Note: the PDK is modified. The flow below ran on ASAP7 with modified .lib files, in which the cells' delays, pin capacitances and power were randomly rescaled. The results are therefore not those of the original ASAP7. The other PDK files (.lef, .gds, wire RC) are unchanged.

$ cat config.mk
export PLATFORM = asap7
export DESIGN_NAME = exc_ctrl
export DESIGN_NICKNAME = d
export VERILOG_FILES = /design/src/rtl/exc_pkg.sv /design/src/rtl/irq_sync.sv /design/src/rtl/exc_ctrl.sv
export SDC_FILE = /design/constraint.sdc
export NUM_CORES = 1
export LEC_CHECK = 0
export BUFFER_PORTS_ARGS = -buffer_cell BUFx2_ASAP7_75t_R
export CORE_MARGIN = 1.5
export CORE_UTILIZATION = 30
export CORNER = WC
export CTS_CLUSTER_SIZE = 30
export DETAILED_ROUTE_END_ITERATION = 10
export PLACE_DENSITY = 0.5
export SETUP_SLACK_MARGIN = 2.0
export SYNTH_ARGS = -nofsm -noshare
export SYNTH_HDL_FRONTEND = slang
export SYNTH_SLANG_ARGS = --single-unit
export WC_NLDM_LIB_FILES = /design/modified/asap7sc7p5t_AO_RVT_SS_nldm_211120.lib /design/modified/asap7sc7p5t_INVBUF_RVT_SS_nldm_220122.lib /design/modified/asap7sc7p5t_OA_RVT_SS_nldm_211120.lib /design/modified/asap7sc7p5t_SIMPLE_RVT_SS_nldm_211120.lib /design/modified/asap7sc7p5t_SEQ_RVT_SS_nldm_220123.lib
$ cat constraint.sdc
# times in ps, capacitances in fF
create_clock -name clk -period 710 [get_ports clk]
set_input_delay 142 -clock clk [delete_from_list [all_inputs] [get_ports clk]]
set_output_delay 142 -clock clk [all_outputs]
set_load 1 [all_outputs]
$ cat src/rtl/exc_pkg.sv
// Shared types and encodings for the LEGv8 exception sequencing unit.
package exc_pkg;

    typedef enum logic [1:0] {
        RUN      = 2'd0,
        WAIT_ACK = 2'd1,
        HANDLER  = 2'd2,
        HALT     = 2'd3
    } exc_state_e;

    localparam logic [3:0] ES_NONE    = 4'b0000;
    localparam logic [3:0] ES_IRQ     = 4'b0001;
    localparam logic [3:0] ES_INVALID = 4'b0010;
    localparam logic [3:0] ES_ERET    = 4'b0011;
    localparam logic [3:0] ES_FATAL   = 4'b1000;

    localparam logic [10:0] OP_ERET = 11'b11010110100;

endpackage

$ cat src/rtl/irq_sync.sv
// External interrupt synchronizer, rising-edge detector and sticky pending flag.
module irq_sync #(
    parameter int unsigned SYNC_STAGES = 2
) (
    input  logic clk,
    input  logic reset,
    input  logic ExtIRQ,
    input  logic clr,
    output logic pend
);

    logic [SYNC_STAGES-1:0] sync_q;
    logic                   prev_q;
    logic                   rise;

    assign rise = sync_q[SYNC_STAGES-1] & ~prev_q;

    // An edge coinciding with the acknowledge is kept as a fresh request.
    always_ff @(posedge clk or negedge reset) begin
        if (!reset) begin
            sync_q <= '0;
            prev_q <= 1'b0;
            pend   <= 1'b0;
        end else begin
            sync_q <= {sync_q[SYNC_STAGES-2:0], ExtIRQ};
            prev_q <= sync_q[SYNC_STAGES-1];
            pend   <= rise | (pend & ~clr);
        end
    end

endmodule

$ cat src/rtl/exc_ctrl.sv
// Exception sequencer: cause prioritisation, ExcAck handshake with timeout,
// handler entry/exit tracking and interrupt masking.
module exc_ctrl
    import exc_pkg::*;
#(
    parameter int unsigned SYNC_STAGES = 2,
    parameter int unsigned ACK_TIMEOUT = 15
) (
    input  logic        clk,
    input  logic        reset,
    input  logic [10:0] instr,
    input  logic        NotAnInstr,
    input  logic        ExtIRQ,
    input  logic        ExcAck,
    output logic        Exc,
    output logic [3:0]  EStatus,
    output logic        ERet,
    output logic        ExtIAck
);

    localparam int unsigned    CW       = $clog2(ACK_TIMEOUT + 1);
    localparam logic [CW-1:0]  CNT_LAST = CW'(ACK_TIMEOUT - 1);

    exc_state_e      state_q, state_d;
    logic [3:0]      cause_q, cause_d;
    logic [CW-1:0]   cnt_q, cnt_d;
    logic            irq_pend;
    logic            is_eret;
    logic [3:0]      run_cause;
    logic            exc_c, eret_c, iack_c;
    logic [3:0]      es_c;

    irq_sync #(.SYNC_STAGES(SYNC_STAGES)) u_irq_sync (
        .clk    (clk),
        .reset  (reset),
        .ExtIRQ (ExtIRQ),
        .clr    (iack_c),
        .pend   (irq_pend)
    );

    assign is_eret = (instr == OP_ERET);

    always_comb begin
        run_cause = ES_NONE;
        if (NotAnInstr)    run_cause = ES_INVALID;
        else if (is_eret)  run_cause = ES_ERET;
        else if (irq_pend) run_cause = ES_IRQ;
    end

    always_ff @(posedge clk or negedge reset) begin
        if (!reset) begin
            state_q <= RUN;
            cause_q <= ES_NONE;
            cnt_q   <= '0;
        end else begin
            state_q <= state_d;
            cause_q <= cause_d;
            cnt_q   <= cnt_d;
        end
    end

    always_comb begin
        state_d = state_q;
        cause_d = cause_q;
        cnt_d   = cnt_q;
        exc_c   = 1'b0;
        es_c    = ES_NONE;
        eret_c  = 1'b0;
        iack_c  = 1'b0;
        case (state_q)
            RUN: begin
                if (run_cause != ES_NONE) begin
                    exc_c   = 1'b1;
                    es_c    = run_cause;
                    cause_d = run_cause;
                    cnt_d   = '0;
                    // Same-cycle acknowledge skips WAIT_ACK entirely.
                    if (ExcAck) begin
                        state_d = HANDLER;
                        iack_c  = (run_cause == ES_IRQ);
                    end else begin
                        state_d = WAIT_ACK;
                    end
                end
            end
            WAIT_ACK: begin
                exc_c = 1'b1;
                es_c  = cause_q;
                if (ExcAck) begin
                    state_d = HANDLER;
                    cnt_d   = '0;
                    iack_c  = (cause_q == ES_IRQ);
                end else if (cnt_q == CNT_LAST) begin
                    state_d = HALT;
                    cnt_d   = '0;
                end else begin
                    cnt_d = cnt_q + CW'(1);
                end
            end
            HANDLER: begin
                if (NotAnInstr) begin
                    state_d = HALT;
                end else if (is_eret) begin
                    eret_c  = 1'b1;
                    state_d = RUN;
                end
            end
            HALT: begin
                exc_c = 1'b1;
                es_c  = ES_FATAL;
            end
            default: state_d = RUN;
        endcase
    end

    // Combinational outputs are forced low while reset is held.
    assign Exc     = reset & exc_c;
    assign EStatus = reset ? es_c : ES_NONE;
    assign ERet    = reset & eret_c;
    assign ExtIAck = reset & iack_c;

endmodule

$ cat asap7_excerpts/config.mk
# From asap7/config.mk (excerpt)
# The design's config.mk overrides what is set with ?=.
export DONT_USE_CELLS          = *x1p*_ASAP7* *xp*_ASAP7*
export DONT_USE_CELLS          += SDF* ICG*
export IO_PLACER_H             ?= M4
export IO_PLACER_V             ?= M5
export PLACE_DENSITY ?= 0.60
export MIN_ROUTING_LAYER       ?= M2
export MIN_CLK_ROUTING_LAYER   ?= M4
export MAX_ROUTING_LAYER       ?= M7
$ cat asap7_excerpts/tech.lef
# From asap7/lef/asap7_tech_1x_201209.lef (excerpt)
LAYER M2
  TYPE ROUTING ;
  DIRECTION HORIZONTAL ;
  WIDTH 0.018 ;
  PITCH 0.045 0.036 ;
END M2
LAYER M3
  TYPE ROUTING ;
  DIRECTION VERTICAL ;
  PITCH 0.036 ;
  WIDTH 0.018 ;
END M3
LAYER M4
  TYPE ROUTING ;
  DIRECTION HORIZONTAL ;
  PITCH 0.048 ;
  WIDTH 0.024 ;
END M4
LAYER M5
  TYPE ROUTING ;
  DIRECTION VERTICAL ;
  PITCH 0.048 ;
  WIDTH 0.024 ;
END M5
LAYER M6
  TYPE ROUTING ;
  DIRECTION HORIZONTAL ;
  PITCH 0.064 ;
  WIDTH 0.032 ;
END M6
LAYER M7
  TYPE ROUTING ;
  DIRECTION VERTICAL ;
  PITCH 0.064 ;
  WIDTH 0.032 ;
  TYPE ROUTING ;
  DIRECTION VERTICAL ;
END M7
# From asap7/lef/asap7sc7p5t_28_R_1x_220121a.lef (excerpt)
SITE asap7sc7p5t
  CLASS CORE ;
  SIZE 0.054 BY 0.270 ;
END asap7sc7p5t
$ cat asap7_excerpts/setRC.tcl
# From asap7/setRC.tcl (excerpt)
# Resistance in kohm and capacitance in fF, per um of wire. Final timing uses extracted values instead.
set_layer_rc -layer M2 -resistance 4.62311E-02 -capacitance 1.84542E-01
set_layer_rc -layer M3 -resistance 3.63251E-02 -capacitance 1.53955E-01
set_layer_rc -layer M4 -resistance 2.03083E-02 -capacitance 1.89434E-01
set_layer_rc -layer M5 -resistance 1.93005E-02 -capacitance 1.71593E-01
set_layer_rc -layer M6 -resistance 1.18619E-02 -capacitance 1.76146E-01
set_layer_rc -layer M7 -resistance 1.25311E-02 -capacitance 1.47030E-01
set_wire_rc -signal -resistance 3.23151E-02 -capacitance 1.73323E-01
set_wire_rc -clock -resistance 5.13971E-02 -capacitance 1.44549E-01
$ cat asap7_excerpts/modified/cells.lib
/* Modified .lib (not the original ASAP7 values) */
/* Excerpt of the modified library that the flow read. It holds, for a selection of cell families,
   the type with the most instances after synthesis of the first run. Some cells of the worst setup
   path after synthesis of the first run are included. Delay tables are given for some arcs of that
   path, cut to the rows and columns near its slews and loads. Further tables are examples, with
   their first few index points only. Units and nominal conditions, the same in each file, are given
   once. Other cells, attributes and tables are omitted. */
/* /design/modified/asap7sc7p5t_AO_RVT_SS_nldm_211120.lib (modified) */
library (asap7sc7p5t_AO_RVT_SS_nldm_211120) {
  delay_model : table_lookup;
  capacitive_load_unit (1,ff);
  leakage_power_unit : "1pW";
  time_unit : "1ps";
  voltage_unit : "1V";
  nom_voltage : 0.63;
  lu_table_template (delay_template_7x7_x1) {
    variable_1 : input_net_transition;
    variable_2 : total_output_net_capacitance;
  }
  cell (AO21x1_ASAP7_75t_R) {
    area : 0.08748;
    leakage_power () {
      value : 3143.27;
    }
    pin (Y) {
      direction : output;
      function : "(A1 * A2) + (B)";
      timing () {
        related_pin : "A2";
        timing_sense : positive_unate;
        timing_type : combinational;
        cell_rise (delay_template_7x7_x1) {
          index_1 ("20, 40, 80");
          index_2 ("0.72, 1.44");
          values ( \
            "28.0555, 33.0549", \
            "33.4086, 38.4542", \
            "40.6221, 45.7633" \
          );
        }
      }
    }
    pin (A1) {
      direction : input;
      capacitance : 0.499071;
    }
    pin (A2) {
      direction : input;
      capacitance : 0.512404;
    }
    pin (B) {
      direction : input;
      capacitance : 0.513267;
    }
  }
  cell (AO21x2_ASAP7_75t_R) {
    area : 0.10206;
    pin (Y) {
      direction : output;
      function : "(A1 * A2) + (B)";
      timing () {
        related_pin : "A2";
        timing_sense : positive_unate;
        timing_type : combinational;
        cell_rise (delay_template_7x7_x1) {
          index_1 ("20, 40");
          index_2 ("1.44, 2.88, 5.76");
          values ( \
            "32.7548, 38.2502, 47.9236", \
            "38.8145, 44.2856, 53.9303" \
          );
        }
      }
    }
    pin (A1) {
      direction : input;
      capacitance : 0.499504;
    }
    pin (A2) {
      direction : input;
      capacitance : 0.513795;
    }
    pin (B) {
      direction : input;
      capacitance : 0.514379;
    }
  }
}
/* /design/modified/asap7sc7p5t_INVBUF_RVT_SS_nldm_220122.lib (modified) */
library (asap7sc7p5t_INVBUF_RVT_SS_nldm_211120) {
  lu_table_template (delay_template_7x7_x1) {
    variable_1 : input_net_transition;
    variable_2 : total_output_net_capacitance;
  }
  cell (BUFx3_ASAP7_75t_R) {
    area : 0.08748;
    leakage_power () {
      value : 3903.81;
    }
    pin (Y) {
      direction : output;
      function : "A";
      timing () {
        related_pin : "A";
        timing_sense : positive_unate;
        timing_type : combinational;
        cell_rise (delay_template_7x7_x1) {
          index_1 ("5, 10, 20");
          index_2 ("1.44, 2.88");
          values ( \
            "17.2898, 20.3098", \
            "18.7078, 21.715", \
            "21.7145, 24.7017" \
          );
        }
      }
    }
    pin (A) {
      direction : input;
      capacitance : 0.646478;
    }
  }
  cell (INVx1_ASAP7_75t_R) {
    area : 0.04374;
    leakage_power () {
      value : 1838.61;
    }
    pin (Y) {
      direction : output;
      function : "!A";
      timing () {
        related_pin : "A";
        timing_sense : negative_unate;
        timing_type : combinational;
        cell_rise (delay_template_7x7_x1) {
          index_1 ("5, 10, 20");
          index_2 ("0.72, 1.44, 2.88");
          values ( \
            "7.45202, 10.9675, 17.909", \
            "8.77913, 12.3188, 19.2683", \
            "11.4075, 15.0216, 21.9867" \
          );
        }
      }
    }
    pin (A) {
      direction : input;
      capacitance : 0.520889;
    }
  }
}
/* /design/modified/asap7sc7p5t_OA_RVT_SS_nldm_211120.lib (modified) */
library (asap7sc7p5t_OA_RVT_SS_nldm_211120) {
  lu_table_template (delay_template_7x7_x1) {
    variable_1 : input_net_transition;
    variable_2 : total_output_net_capacitance;
  }
  power_lut_template (power_template_7x7_x1) {
    variable_1 : input_transition_time;
    variable_2 : total_output_net_capacitance;
  }
  cell (OA21x2_ASAP7_75t_R) {
    area : 0.10206;
    leakage_power () {
      value : 4092.92;
    }
    pin (Y) {
      direction : output;
      function : "(A1 * B) + (A2 * B)";
      timing () {
        related_pin : "A1";
        timing_sense : positive_unate;
        timing_type : combinational;
        cell_rise (delay_template_7x7_x1) {
          index_1 ("5, 10");
          index_2 ("1.44, 2.88");
          values ( \
            "28.6874, 34.1995", \
            "30.142, 35.6617" \
          );
        }
      }
      internal_power () {
        related_pin : "B";
        when : "(!A1 * A2)";
        rise_power (power_template_7x7_x1) {
          index_1 ("5, 10");
          index_2 ("1.44, 2.88");
          values ( \
            "0.118382, 0.123583", \
            "0.116726, 0.121743" \
          );
        }
      }
    }
    pin (A1) {
      direction : input;
      capacitance : 0.548915;
    }
    pin (A2) {
      direction : input;
      capacitance : 0.580929;
    }
    pin (B) {
      direction : input;
      capacitance : 0.568821;
    }
  }
}
/* /design/modified/asap7sc7p5t_SIMPLE_RVT_SS_nldm_211120.lib (modified) */
library (asap7sc7p5t_SIMPLE_RVT_SS_nldm_211120) {
  lu_table_template (delay_template_7x7_x1) {
    variable_1 : input_net_transition;
    variable_2 : total_output_net_capacitance;
  }
  power_lut_template (power_template_7x7_x1) {
    variable_1 : input_transition_time;
    variable_2 : total_output_net_capacitance;
  }
  cell (AND2x2_ASAP7_75t_R) {
    area : 0.08748;
    leakage_power () {
      value : 3252.18;
    }
    pin (Y) {
      direction : output;
      function : "(A * B)";
      internal_power () {
        related_pin : "B";
        rise_power (power_template_7x7_x1) {
          index_1 ("5, 10");
          index_2 ("1.44, 2.88, 5.76");
          values ( \
            "0.134683, 0.140551, 0.145763", \
            "0.133036, 0.138515, 0.143869" \
          );
        }
      }
    }
    pin (A) {
      direction : input;
      capacitance : 0.50567;
    }
    pin (B) {
      direction : input;
      capacitance : 0.554138;
    }
  }
  cell (AND3x2_ASAP7_75t_R) {
    area : 0.10206;
    pin (Y) {
      direction : output;
      function : "(A * B * C)";
      timing () {
        related_pin : "C";
        timing_sense : positive_unate;
        timing_type : combinational;
        cell_rise (delay_template_7x7_x1) {
          index_1 ("10, 20, 40");
          index_2 ("1.44, 2.88, 5.76");
          values ( \
            "55.9327, 64.6125, 79.1216", \
            "58.6466, 67.3525, 81.8433", \
            "63.7335, 72.2435, 86.722" \
          );
        }
      }
    }
    pin (A) {
      direction : input;
      capacitance : 0.619317;
    }
    pin (B) {
      direction : input;
      capacitance : 0.575715;
    }
    pin (C) {
      direction : input;
      capacitance : 0.612711;
    }
  }
  cell (AND5x2_ASAP7_75t_R) {
    area : 0.2916;
    pin (Y) {
      direction : output;
      function : "(A * B * C * D * E)";
      timing () {
        related_pin : "E";
        timing_sense : positive_unate;
        timing_type : combinational;
        cell_rise (delay_template_7x7_x1) {
          index_1 ("20, 40");
          index_2 ("5.76, 11.52");
          values ( \
            "101.298, 128.419", \
            "106.418, 133.468" \
          );
        }
      }
    }
    pin (A) {
      direction : input;
      capacitance : 1.05182;
    }
    pin (B) {
      direction : input;
      capacitance : 1.00017;
    }
    pin (C) {
      direction : input;
      capacitance : 1.03092;
    }
    pin (D) {
      direction : input;
      capacitance : 0.996643;
    }
    pin (E) {
      direction : input;
      capacitance : 0.980919;
    }
  }
  cell (NAND2x1_ASAP7_75t_R) {
    area : 0.08748;
    leakage_power () {
      value : 1713.43;
    }
    pin (Y) {
      direction : output;
      function : "(!A) + (!B)";
      timing () {
        related_pin : "A";
        timing_sense : negative_unate;
        timing_type : combinational;
        cell_rise (delay_template_7x7_x1) {
          index_1 ("5, 10, 20");
          index_2 ("0.72, 1.44");
          values ( \
            "13.1337, 17.2982", \
            "14.5763, 18.7766", \
            "17.6803, 21.8551" \
          );
        }
      }
    }
    pin (A) {
      direction : input;
      capacitance : 0.897152;
    }
    pin (B) {
      direction : input;
      capacitance : 0.896711;
    }
  }
  cell (NOR2x1_ASAP7_75t_R) {
    area : 0.08748;
    leakage_power () {
      value : 3476;
    }
    pin (Y) {
      direction : output;
      function : "(!A * !B)";
    }
    pin (A) {
      direction : input;
      capacitance : 0.808576;
    }
    pin (B) {
      direction : input;
      capacitance : 0.821862;
    }
  }
  cell (NOR3x2_ASAP7_75t_R) {
    area : 0.2916;
    pin (Y) {
      direction : output;
      function : "(!A * !B * !C)";
      timing () {
        related_pin : "C";
        timing_sense : negative_unate;
        timing_type : combinational;
        cell_rise (delay_template_7x7_x1) {
          index_1 ("5, 10");
          index_2 ("1.44, 2.88, 5.76");
          values ( \
            "18.4641, 23.3046, 32.8788", \
            "20.1233, 24.9878, 34.59" \
          );
        }
      }
    }
    pin (A) {
      direction : input;
      capacitance : 2.15296;
    }
    pin (B) {
      direction : input;
      capacitance : 2.09564;
    }
    pin (C) {
      direction : input;
      capacitance : 1.92658;
    }
  }
  cell (OR2x2_ASAP7_75t_R) {
    area : 0.08748;
    leakage_power () {
      value : 2456.07;
    }
    pin (Y) {
      direction : output;
      function : "(A) + (B)";
      timing () {
        related_pin : "A";
        timing_sense : positive_unate;
        timing_type : combinational;
        cell_rise (delay_template_7x7_x1) {
          index_1 ("5, 10");
          index_2 ("1.44, 2.88, 5.76");
          values ( \
            "26.7697, 32.215, 42.0703", \
            "28.7022, 34.1422, 44.0286" \
          );
        }
      }
    }
    pin (A) {
      direction : input;
      capacitance : 0.629135;
    }
    pin (B) {
      direction : input;
      capacitance : 0.647472;
    }
  }
  cell (TIEHIx1_ASAP7_75t_R) {
    area : 0.04374;
    leakage_power () {
      value : 1.80563;
    }
    pin (H) {
      direction : output;
      function : "1";
    }
  }
}
/* /design/modified/asap7sc7p5t_SEQ_RVT_SS_nldm_220123.lib (modified) */
library (asap7sc7p5t_SEQ_RVT_SS_nldm_220123) {
  lu_table_template (delay_template_7x7) {
    variable_1 : input_net_transition;
    variable_2 : total_output_net_capacitance;
  }
  power_lut_template (passive_power_template_7x1) {
    variable_1 : input_transition_time;
  }
  cell (DFFASRHQNx1_ASAP7_75t_R) {
    area : 0.37908;
    leakage_power () {
      value : 9450.36;
    }
    pin (QN) {
      direction : output;
      function : "IQN";
      timing () {
        related_pin : "CLK";
        timing_sense : non_unate;
        timing_type : rising_edge;
        cell_rise (delay_template_7x7) {
          index_1 ("5, 10");
          index_2 ("0.72, 1.44, 2.88");
          values ( \
            "68.6241, 76.0231, 88.2922", \
            "70.3003, 77.7127, 89.9783" \
          );
        }
      }
    }
    pin (CLK) {
      direction : input;
      capacitance : 0.503419;
      internal_power () {
        when : "(!D * !RESETN * !SETN * !QN)";
        rise_power (passive_power_template_7x1) {
          index_1 ("5, 10");
          values ( \
            "0.201655, 0.200161" \
          );
        }
      }
    }
    pin (D) {
      direction : input;
      capacitance : 0.612261;
    }
    pin (RESETN) {
      direction : input;
      capacitance : 0.816669;
    }
    pin (SETN) {
      direction : input;
      capacitance : 1.19064;
    }
    ff (IQN,IQNN) {
      clear : "!SETN";
      clocked_on : "CLK";
      next_state : "!D";
      preset : "!RESETN";
    }
  }
}
# results with the modified .lib
# Word-level counts from Yosys, hierarchy flattened
# Cells that the tools add are included.
op_classes:
  n_addsub: 1
  n_mul: 0
  div: 0
  order_cmp: 0
  n_eq_ne: 10
  n_shift: 0
  muxes: 26
  bitwise_logic: 8
  n_reduce_logical: 8
ops:
  columns: ["cell", "n"]
  rows:
  - ["2-to-1 mux 4 bit", 6]
  - ["2-to-1 mux 2 bit", 7]
  - ["one-hot mux 4 bit (3 select lines)", 1]
  - ["equality test 11 bit (second input constant)", 1]
  - ["equality test 4 x 1 -> 1 bit (second input constant)", 2]
  - ["2-to-1 mux 1 bit", 8]
  - ["one-hot mux 4 bit (2 select lines)", 1]
  - ["!= test 3 bit (second input constant)", 2]
  - ["one-hot mux 2 bit (3 select lines)", 1]
  - ["bitwise AND 1 bit", 5]
  - ["adder 4 x 1 -> 4 bit (second input constant)", 1]
  - ["equality test 2 bit (second input constant)", 2]
  - ["equality test 4 bit (second input constant)", 1]
  - ["one-hot mux 1 bit (2 select lines)", 2]
  - ["AND reduction 2 bit", 2]
  - ["AND reduction 4 bit", 1]
  - ["nonzero test 4 bit", 1]
  - ["nonzero test 3 bit", 1]
  - ["equality test 2 x 1 -> 1 bit (second input constant)", 1]
  - ["logical NOT 2 bit", 1]
  - ["!= test 2 bit (second input constant)", 1]
  - ["NOT 1 bit", 2]
  - ["nonzero test 2 bit", 1]
  - ["OR reduction 2 bit", 1]
  - ["bitwise OR 1 bit", 1]
word_totals:
  regBits: 14
  latch_bits: 0
  ram_bits: 0
  mem_bits_ro: 0
  in_bits: 16
  out_inout_bits: 7
  word_cells: 59
  n_memories: 0

# Depth between registers and ports, before layout
# Gate-level depths: netlist of the first run.
depth:
  depth_word: 10
  depth_mapped: 6
  ltp_nobuf: 5

# Hierarchy
# A second synthesis of the first run with hierarchy kept.
unflattened:
  hier_cells: 91
  area_unflattened_um2: 11.620
modules_own_cells:
  columns: ["mod", "n_inst", "cells_each", "area_per_inst_um2", "seq_area_each_um2"]
  rows:
  - ["exc_ctrl", 1, 81, 9.696, 3.033]
  - ["irq_sync", 1, 10, 1.925, 1.516]

# Worst setup path before layout of the first run
# No wires, ideal clock.
synth_path:
  kind: "in2out"
  startpoint: "input instr[3]"
  endpoint: "output EStatus[1]"
  arrival_ps: 370.8
  required_ps: 568.0
  slack_ps: 197.2
  path_stages: 5
  path_buffers: 0
  path_cell_list: "NOR3x2 AND5x2 AO21x2 AO21x1 AND3x2"
synth_via:
  elab_chain_len: 7
synth_rtl:
  columns: ["element", "line", "rtl"]
  rows:
  - ["start, declared", "exc_ctrl.sv:11", "input logic [10:0] instr,"]
  - ["equality test 11 bit *", "exc_ctrl.sv:41", "assign is_eret = (instr == OP_ERET);"]
  - ["2-to-1 mux 2 bit *", "exc_ctrl.sv:46", "else if (is_eret) run_cause = ES_ERET;"]
  - ["2-to-1 mux 4 bit *", "exc_ctrl.sv:45", "if (NotAnInstr) run_cause = ES_INVALID;"]
  - ["nonzero test 4 bit", "exc_ctrl.sv:72", "if (run_cause != ES_NONE) begin"]
  - ["2-to-1 mux 4 bit *", "exc_ctrl.sv:72", null]
  - ["one-hot mux 4 bit (3 select lines) *", "exc_ctrl.sv:70", "case (state_q)"]
  - ["2-to-1 mux 4 bit *", "exc_ctrl.sv:118", "assign EStatus = reset ? es_c : ES_NONE;"]
  - ["end, declared", "exc_ctrl.sv:16", "output logic [3:0] EStatus,"]
# Mark *: on every way between the ends. The rest lies on a longest branch, timed or not.

# Worst setup path after layout of the first run
# Same ends and word-level chain as after synthesis.

# The excerpt's cells in the synthesized netlist of the first run
synth_cells_by_type:
  columns: ["cell", "n", "total_area_um2"]
  rows:
  - ["INVx1", 13, 0.569]
  - ["DFFASRHQNx1", 12, 4.549]
  - ["OA21x2", 7, 0.714]
  - ["AND2x2", 7, 0.612]
  - ["NOR2x1", 6, 0.525]
  - ["AO21x1", 5, 0.437]
  - ["BUFx3", 3, 0.262]
  - ["NAND2x1", 2, 0.175]
  - ["OR2x2", 2, 0.175]
  - ["AND5x2", 1, 0.292]
  - ["NOR3x2", 1, 0.292]
  - ["AND3x2", 1, 0.102]
  - ["AO21x2", 1, 0.102]
  - ["TIEHIx1", 1, 0.044]
  - ["types not in the excerpt (20)", 33, 3.689]
  - ["all cells", 95, 12.539]

# Slew, load and delay along the worst setup path after synthesis of the first run
# No wires, ideal clock.
synth_launch:
  kind: "in2out"
  input_arrival_ps: 142.0
synth_path_arcs:
  columns: ["cell", "pins", "edges", "in_slew_ps", "fanout", "output_load_fF", "cell_delay_ps", "out_arrival_ps"]
  rows:
  - ["NOR3x2", "C -> Y", "fall -> rise", 0.0, 2, 1.98, 18.6, 160.6]
  - ["AND5x2", "E -> Y", "rise -> rise", 27.2, 3, 1.98, 85.4, 246.0]
  - ["AO21x2", "A2 -> Y", "rise -> rise", 38.6, 4, 2.30, 41.6, 287.6]
  - ["AO21x1", "A2 -> Y", "rise -> rise", 24.2, 1, 0.61, 28.4, 316.1]
  - ["AND3x2", "C -> Y", "rise -> rise", 15.4, 1, 1.00, 54.8, 370.8]
synth_path_end:
  arrival_ps: 370.8
  required_ps: 568.0
  slack_ps: 197.2

# results with the modified .lib
==> impl_metrics.py, run 1 <==
metrics = {
    "sta": {
        "final.period_utilization_pct": 80.5,
        "hold_viol": 0,
        "rsz0062_at_grt": "false",
        "setup_violations": 0,
        "slew_violations": 0,
        "max_slew_margin_pct": 51.7,
        "timing.fmax_mhz": 1750,
        "worst_pin_slew_ps": 154,
        "layout_min_cycle_time_ps": 572,
        "skew_ps": 4.10,
        "fin_tns_setup_ps": 0,
    },
    "critical_path": {
        "worstReg2RegStart": "state_q[1]",
        "arrival_ps": 430,
        "ff2ff_setup_slack_ps": 321,
        "cp_max_fo": 4,
        "critPathCaptureType": "output port",
        "start_kind": "primary input",
        "critical_path_required_ps": 568,
        "startpoint": "instr[3]",
        "crit_type": "primary input to output port",
    },
    "yosys": {
        "synthCells": 95,
        "netlist_area_um2": 12.5,
        "synth.lib_cells_used.distinct": 34,
        "synth-main-ff-cell": "DFFASRHQNx1",
        "yosysSeqAreaShare_pct": 36.3,
        "ys_warn_count": 1,
        "synth_top_area_share_pct": 36.3,
        "synth_top_area_cell": "DFFASRHQNx1",
        "synthTopCellsByArea": "DFFASRHQNx1 36%, OA21x2 5.7%, AND2x2 4.9%",
        "async_reset_ff_share_pct": 100,
        "synth.avg_cell_area_um2": 0.132,
        "synth-seq-cells": 12,
    },
    "clock_tree": {
        "htreeDepth": 1,
        "path_clk_slew_ps": 30,
        "cts_buffers": 3,
        "cts_resized": 0,
        "cts_root_buf": "BUFx2",
        "clockBufferDepth": 2,
        "cts_hold_buffers": 0,
        "cts_tree": "built",
        "clk_latency_ps": 49,
        "postCtsSetupBuffers": 0,
        "clock_sinks": 12,
    },
    "routing": {
        "first_pass_iters": 2,
        "via_per_inst": 5.46,
        "drt-initial-drc-count": 7,
        "drc": 0,
        "wl_per_cell_um": 1.53,
        "totalWireLength_um": 260,
        "ant_nets": 0,
        "routed-via-count": 928,
    },
    "job": {
        "cap_violations": 0,
    },
    "worst_hold_path": {
        "holdCritPathClass": "flip-flop to flip-flop",
        "holdCritStartpoint": "u_irq_sync.sync_q[0]",
    },
    "cells_and_area": {
        "final_nets": 142,
        "syn_to_final_growth_pct": 24.3,
        "antenna_cells": 0,
        "instances_no_fill": 170,
        "fin_area_um2": 15.6,
        "drive_gt1_share_pct": 42.7,
    },
    "global_route": {
        "grt_pass1_vias": 864,
        "overflow": 0,
        "grt_usage_pct": 3.63,
        "grt_pass1_wl_um": 405,
        "grt_max_degree": 19,
    },
    "floorplan": {
        "dieArea_um2": 89.6,
        "ios": 23,
        "core_um2": 39.9,
        "die_h_um": 9.46,
        "fp-row-count": 23,
        "initial_utilization_pct": 31.4,
        "die_x_um": 9.46,
    },
    "placed_design": {
        "dp_cells": 167,
        "place_congestion": 0.506,
        "port_buffers": 21,
        "postPlaceCellArea_um2": 15.4,
        "hpwl_um": 206,
    },
    "pwr": {
        "peakVddDrop_mv": 0.889,
        "pwr_density_cell_nw_per_um2": 3540,
        "power_leakage_nw": 285,
    },
    "run_status": {
        "outcome": "finished clean",
    },
}
-- power breakdown --
group / internal, W / leakage [nW] / switching [W]
Sequential: 0.0000181 / 69.0 / 0.00000621
Clock: 0.00000321 / 3.90 / 0.00000542
Combinational: 0.0000111 / 212 / 0.0000109
Total: 0.0000324 / 285 / 0.0000225
-- worst max-delay path, cell delays in order --
cell,delay (ps)
BUFx2,23
NOR3x2,24
AND5x2,87
AO21x2,44
AO21x1,30
AND3x2,54
BUFx2,25
-- cell usage in the layout, fill, tap and decap left out, drive strengths merged --
cell	count
BUF	24
INV	15
DFFASRHQN	12
TIEHI	12
AND3	8
OA21	7
AND2	7
NOR2	6
AO21	6
AND4	3
NAND2	2
OR2	2
OA211	2
AOI21	2
OR3	2
OAI21	2
AO221	2
NOR3	2
AND5	1
OR4	1
AO22	1
AO31	1
OA22	1
AO32	1
AOI22	1
TIELO	1
-- cells by family (layout without fill, tap and decap cells) --
family	Yosys count	in the layout	synth area share, %
compound gates	26	26	24.1
buf+inv	21	39	9.65
flops	12	12	36.3
other cells	2	13	0.698
simple gates	34	34	29.3
-- layout make-up --
class / count / area [µm²]
multi-input cells: 60 / 6.69
well taps: 46 / 1.34
tie cells: 13 / 0.569
inverters: 15 / 0.685
flip-flops and latches: 12 / 4.55
fillers: 217 / 24.3
repair buffers: 21 / 1.53
clock buffers: 3 / 0.219
-- synth_stat cells, types with 2 or more instances --
cell,number
INVx1,13
DFFASRHQNx1,12
AND2x2,7
OA21x2,7
AND3x1,6
NOR2x1,6
AO21x1,5
BUFx3,3
AND4x2,2
AO221x1,2
AOI21x1,2
BUFx2,2
INVx2,2
NAND2x1,2
OA211x2,2
OAI21x1,2
OR2x2,2
OR3x1,2
-- per-stage QoR --
step / power (W) / util [%] / hold WS (ps) / setup slack, ps
floorplan: 0.0000439 / - / 57.9 / 197
global placement: 0.0000468 / 38.5 / 60.2 / 141
detailed placement: 0.0000472 / 38.5 / 61.4 / 139
CTS: 0.0000559 / 39.1 / 60.8 / 137
global route: 0.0000580 / 39.1 / 61.5 / 132
finish: 0.0000552 / 39.1 / 60.1 / 138
-- flip-flops by register name, indices dropped and copies added (netlist names) --
| signal | count |
|---|---|
| cnt_q | 4 |
| cause_q | 2 |
| state_q | 2 |
| u_irq_sync.sync_q | 2 |
| u_irq_sync.pend | 1 |
| u_irq_sync.prev_q | 1 |
-- path summary, 6_finish.rpt --
kind	end	depth (start not counted)
setup / recovery	EStatus[1]	7
hold / removal	u_irq_sync.sync_q[1]	1
setup reg to reg	state_q[1]	5
hold reg to reg	u_irq_sync.sync_q[1]	1
max in group asynchronous	cnt_q[3]	1
min in group asynchronous	cnt_q[2]	1
-- routing by layer --
metal | global-route usage [%] | wire [µm] | vias up | share of wire [%]
M3 | 6.81 | 116 | 45 | 45
M6 | 0 | 0 | 0 | 0
M1 | - | - | 367 | -
M2 | 8.18 | 111 | 505 | 43
M4 | 1.42 | 24 | 11 | 9.2
M5 | 1.33 | 7 | 0 | 2.7
M7 | 0 | 0 | - | 0
No activity file was read; power rests on OpenSTA's default activity.
==> run 2, diff against run 1 <==
Settings changed: ABC_AREA from default to 1, PLACE_DENSITY 0.5 to 0.49.
Clock period 710 ps to 590 ps, I/O delays scaled along.
# results with the modified .lib
==> run 2 against run 1 <==
  * Total power shrank 46%
  * Die area grew 9.6%
  * Clock power grew 27%
  * Global-route usage shrank 0.37 points
  * Routed wire length shrank 6.5%
==> impl_metrics.py, run 2 <==
metrics = {
    "run_status": {
        "outcome": "finished clean",
    },
    "yosys": {
        "netlist_area_um2": 14.3,
        "synthTopCellsByArea": "DFFASRHQNx1 32%, NAND2x1 15%, NOR2x1 8.6%",
        "yosysMostFrequentCell": "NAND2x1",
        "synth_top_area_share_pct": 31.8,
        "yosysSeqAreaShare_pct": 31.8,
        "yosys-top-cells-count": "24 x NAND2x1, 17 x INVx1, 14 x NOR2x1, 12 x DFFASRHQNx1, 9 x AOI21x1",
        "synth-main-ff-cell": "DFFASRHQNx1",
        "async_reset_ff_share_pct": 100,
        "ys_warn_count": 1,
        "synth.lib_cells_used.distinct": 26,
        "synth-seq-cells": 12,
        "synth.avg_cell_area_um2": 0.123,
        "synth_top_area_cell": "DFFASRHQNx1",
        "synthCells": 116,
    },
    "floorplan": {
        "die_x_um": 9.91,
        "core_um2": 46.3,
        "initial_utilization_pct": 30.9,
        "ios": 23,
        "fp-row-count": 25,
        "dieArea_um2": 98.2,
        "die_h_um": 9.91,
    },
    "cells_and_area": {
        "layout_common_cells": "24 x NAND2x1, 24 x BUFx2, 17 x INVx1, 14 x NOR2x1",
        "drive_gt1_share_pct": 27.8,
        "fin_area_um2": 18.0,
        "final_util_pct": 38.9,
        "largest_reg_flops": 4,
        "antenna_cells": 0,
        "syn_to_final_growth_pct": 25.7,
        "final_nets": 168,
        "top_register": "cnt_q",
    },
    "critical_path": {
        "critical_path_required_ps": 472,
        "worstReg2RegStart": "state_q[0]",
        "r2r-end": "state_q[1]",
        "ff2ff_setup_slack_ps": 262,
        "crit_type": "flip-flop to output port",
        "start_kind": "flip-flop",
        "critPathCaptureType": "output port",
        "cp_max_fo": 6,
        "arrival_ps": 348,
        "rr_worst_depth": 6,
    },
    "sta": {
        "final.period_utilization_pct": 79.0,
        "slew_violations": 0,
        "timing.fmax_mhz": 2150,
        "hold_viol": 0,
        "layout_min_cycle_time_ps": 466,
        "rsz0062_at_grt": "false",
        "setup_violations": 0,
        "skew_ps": 4.55,
        "max_slew_margin_pct": 63.8,
        "worst_pin_slew_ps": 116,
        "fin_tns_setup_ps": 0,
    },
    "global_route": {
        "grt_max_degree": 15,
        "grt_usage_pct": 3.26,
        "overflow": 0,
        "grt_pass1_wl_um": 420,
        "grt_pass1_vias": 985,
    },
    "routing": {
        "wl_per_cell_um": 1.21,
        "via_per_inst": 4.96,
        "drc": 0,
        "first_pass_iters": 2,
        "drt-initial-drc-count": 15,
        "totalWireLength_um": 243,
        "routed-via-count": 996,
        "ant_nets": 0,
    },
    "worst_hold_path": {
        "holdCritStartpoint": "u_irq_sync.sync_q[0]",
        "worstHoldEndpoint": "u_irq_sync.sync_q[1]",
        "hold_depth": 1,
        "holdCritPathClass": "flip-flop to flip-flop",
    },
    "clock_tree": {
        "postCtsSetupBuffers": 0,
        "cts_resized": 0,
        "clk_latency_ps": 49,
        "cts_root_buf": "BUFx2",
        "cts_buffers": 3,
        "clock_sinks": 12,
        "cts_tree": "built",
        "cts_hold_buffers": 0,
        "htreeDepth": 1,
        "path_clk_slew_ps": 32,
        "clockBufferDepth": 2,
    },
    "pwr": {
        "peakVddDrop_mv": 0.650,
        "power_leakage_nw": 364,
        "pwr_density_cell_nw_per_um2": 1670,
    },
    "placed_design": {
        "port_buffers": 21,
        "postPlaceCellArea_um2": 17.7,
        "place_congestion": 0.501,
        "hpwl_um": 220,
    },
    "job": {
        "cap_violations": 0,
    },
}
run 2: cell types whose count changed after synthesis, sizes merged, moves of 4 or more:
cell / change
NAND2: +26
NAND3: +4
AND3: -7
NOR2: +11
BUF: -5
INV: +7
OA21: -7
AOI21: +7
AND2: -5
run 2: per-stage QoR:
step                instances  hold slack, ps  setup slack [ps]  total power, W
floorplan                 127            57.9               218       0.0000168
CTS                       201            59.7               119       0.0000303
finish                    201            59.5               124       0.0000300
global placement          197            59.0               154       0.0000193
detailed placement        197            60.4               155       0.0000194
global route              201            60.2               106       0.0000313
run 2: report_power, final:
part | switching [W] | internal, W | leakage [nW]
clock | 0.00000697 | 0.00000405 | 5.74
sequential | 0.0000000789 | 0.0000134 | 71.2
combinational | 0.00000352 | 0.00000167 | 287
run 2: cell type report:
cell class | instances | area [µm²]
Multi-Input combinational cell | 79 | 8.53
Inverter | 22 | 1.08
Clock buffer | 3 | 0.219
Fill cell | 264 | 28.3
Tie cell | 13 | 0.569
Timing Repair Buffer | 21 | 1.53
Tap cell | 50 | 1.46
Clock inverter | 1 | 0.0583
Sequential cell | 12 | 4.55
run 2: cell families (layout without fill, tap and decap cells):
family | after synthesis | after routing | synth area share (%)
xor gates and xnor gates | 2 | 2 | 2.24
DFF | 12 | 12 | 31.8
buffers and inverters | 23 | 47 | 8.04
other | 2 | 13 | 0.611
AOI/OAI and AO/OA | 21 | 21 | 17.1
and+or+nand+nor | 56 | 56 | 40.2
run 2: layer usage:
metal / up-vias / track usage (%) / wire length, µm
M7: - / 0 / 0
M6: 0 / 0 / 0
M5: 0 / 0.894 / 10
M4: 14 / 2.10 / 20
M3: 39 / 6.41 / 118
M2: 532 / 6.53 / 94
M1: 411 / - / -
run 2: critical path, stage by stage (launching register included):
cell         delay [ps]
DFFASRHQNx1         130
NAND2x2              36
NOR2x1               35
NAND3x1              38
AOI211x1             29
BUFx2                29
run 2: worst max-delay path by stage:
stage                    start          to  slack [ps]  cells past startpoint
floorplan             instr[7]  EStatus[1]         218                      6
global placement      instr[7]  EStatus[1]         154                      8
detailed placement    instr[7]  EStatus[1]         155                      8
CTS                 state_q[0]     ExtIAck         119                      5
global route        state_q[0]     ExtIAck         106                      5
finish              state_q[0]     ExtIAck         124                      5
==> run 3, diff against run 2 <==
Settings changed: ABC_AREA 1 to 0, PLACE_DENSITY 0.49 to 0.52.
Clock period 590 ps to 420 ps, I/O delays scaled along.
# results with the modified .lib
==> run 3 against run 2 <==
  * Critical path type unchanged
  * Final cell count fell by 7.5%
  * The run now ends with setup timing unresolved
  * Sequential power rose to 2.7 times the previous value
  * Hold slack got worse by 31 ps
  * Via count rose by 2.9%
  * Design area fell by 2.6%
  * Clock power rose by 47%
==> impl_metrics.py, run 3 (synthesis gave the netlist of run 1 again) <==
metrics = {
    "cells_and_area": {
        "top_register": "cnt_q",
        "syn_to_final_growth_pct": 39.8,
        "antenna_cells": 0,
        "instances_no_fill": 186,
        "final_nets": 157,
        "mostFrequentLayoutCell": "BUFx2",
        "largest_reg_flops": 4,
        "layout_common_cells": "29 x BUFx2, 12 x INVx1, 12 x DFFASRHQNx1, 12 x TIEHIx1, 7 x OA21x2",
        "drive_gt1_share_pct": 50.7,
    },
    "sta": {
        "layout_min_cycle_time_ps": 422,
        "final.period_utilization_pct": 100,
        "worst_pin_slew_ps": 102,
        "skew_ps": 4.68,
        "slew_violations": 0,
        "finalWorstSetupSlack_ps": -1.84,
        "rsz0062_at_grt": "true",
        "holdWs_ps": 28.6,
        "setup_violations": 2,
        "max_slew_margin_pct": 68.1,
        "timing.fmax_mhz": 2370,
        "hold_viol": 0,
    },
    "global_route": {
        "grt_pass1_vias": 937,
        "grt_usage_pct": 3.93,
        "m3_usage_pct": 7.69,
        "grt_pass1_wl_um": 444,
        "grt_max_degree": 19,
        "busiest_layer": "M2",
        "overflow": 0,
        "use_m2_pct": 8.63,
        "m4_usage_pct": 1.33,
    },
    "critical_path": {
        "ff2ff_setup_slack_ps": 63,
        "worstReg2RegStart": "state_q[0]",
        "critical_path_required_ps": 336,
        "crit_type": "flip-flop to output port",
        "max_stage_delay_ps": 97,
        "arrival_ps": 338,
        "start_kind": "flip-flop",
        "rr_worst_depth": 7,
        "r2r-end": "state_q[1]",
        "crit_slowest_cell": "DFFASRHQNx1",
        "critPathCaptureType": "output port",
        "cp_max_fo": 4,
        "path_cells": "INVx1, AND3x4, AND4x2, BUFx2",
    },
    "worst_hold_path": {
        "holdCritStartpoint": "ExtIRQ",
        "hold_depth": 1,
        "worstHoldEndpoint": "u_irq_sync.sync_q[0]",
        "holdCritPathClass": "primary input to flip-flop",
    },
    "clock_tree": {
        "htreeDepth": 1,
        "clock_sinks": 12,
        "cts_hold_buffers": 0,
        "cts_root_buf": "BUFx2",
        "cts_buffers": 3,
        "clk_latency_ps": 51,
        "clockBufferDepth": 2,
        "path_clk_slew_ps": 34,
        "cts_tree": "built",
    },
    "pwr": {
        "pwr_density_cell_nw_per_um2": 6180,
        "power_leakage_nw": 361,
        "peakVddDrop_mv": 1.97,
    },
    "placed_design": {
        "place_congestion": 0.500,
        "port_buffers": 21,
        "hpwl_um": 215,
        "dp_cells": 174,
    },
    "routing": {
        "drt-m2-wl_um": 120,
        "m4_length_um": 23,
        "via_per_inst": 5.51,
        "ant_nets": 0,
        "routed-via-count": 1025,
        "drc": 0,
        "drt-initial-drc-count": 6,
        "totalWireLength_um": 282,
        "wl_m3_um": 130,
        "first_pass_iters": 2,
        "wl_per_cell_um": 1.52,
    },
    "run_status": {
        "outcome": "complete, but fails checks",
        "violations": "setup timing",
    },
    "floorplan": {
        "core_um2": 39.9,
        "fp-row-count": 23,
        "die_x_um": 9.46,
        "ios": 23,
        "initial_utilization_pct": 31.4,
        "die_h_um": 9.46,
        "dieArea_um2": 89.6,
    },
    "job": {
        "cap_violations": 0,
    },
}
==> run 3: layer usage <==
metal / vias up / part of all wire (%)
M1: 398 / -
M5: 0 / 2.8
M7: - / 0
M2: 572 / 43
M4: 10 / 8.2
M6: 0 / 0
M3: 45 / 46
==> run 3: worst max-delay path by stage <==
stage               startpoint          to  cells past startpoint
finish              state_q[1]        ERet                      4
global route        state_q[1]        ERet                      4
CTS                 state_q[1]        ERet                      4
detailed placement    instr[3]  EStatus[1]                      7
global placement      instr[3]  EStatus[1]                      7
floorplan             instr[3]  EStatus[1]                      5
==> run 3: what timing repair did <==
action,4_1_cts,5_1_grt
cloned,0,0
hold endpoints to repair,0,0
setup buffers,5,3
pin swaps,6,3
setup endpoints to repair,4,4
resized for setup,18,6
==> run 3: power breakdown <==
group,internal (W),switching [W]
Combinational,0.0000283,0.0000271
Sequential,0.0000305,0.00000590
Clock,0.00000570,0.0000105
Total,0.0000645,0.0000435
==> run 3: worst max-delay path, delay by kind of cell, from the launching register on <==
family / cells / cell delay, ps
AND/OR/NAND/NOR: 2 / 131
flip-flops: 1 / 97
buffers and inverters: 2 / 59
==> run 3: cell type report <==
class                      instances  area (µm²)
tap                               46        1.34
multi-input combinational         60        6.87
tie                               13       0.569
clock buffer                       3       0.219
sequential                        12        4.55
fill                             231        22.4
inverter                          15       0.714
timing repair buffer              36        3.21
clock inverter                     1      0.0583
==> run 3: through the flow <==
| stage | cell area (µm²) | utilization [%] | power (W) | setup TNS (ps) | worst slack [ps] |
|---|---|---|---|---|---|
| 5_1_grt | 17.5 | 43.9 | 0.000112 | -19.7 | -9.55 |
| 2_1_floorplan | 13.0 | - | 0.0000740 | 0 | 23.2 |
| 3_3_place_gp | 15.9 | 39.8 | 0.0000813 | -36.2 | -25.1 |
| 6_report | 17.5 | 43.9 | 0.000108 | -2.68 | -1.84 |
| 4_1_cts | 17.1 | 42.7 | 0.000105 | -1.48 | -1.48 |
| 3_5_place_dp | 15.9 | 39.8 | 0.0000822 | -36.0 | -26.4 |
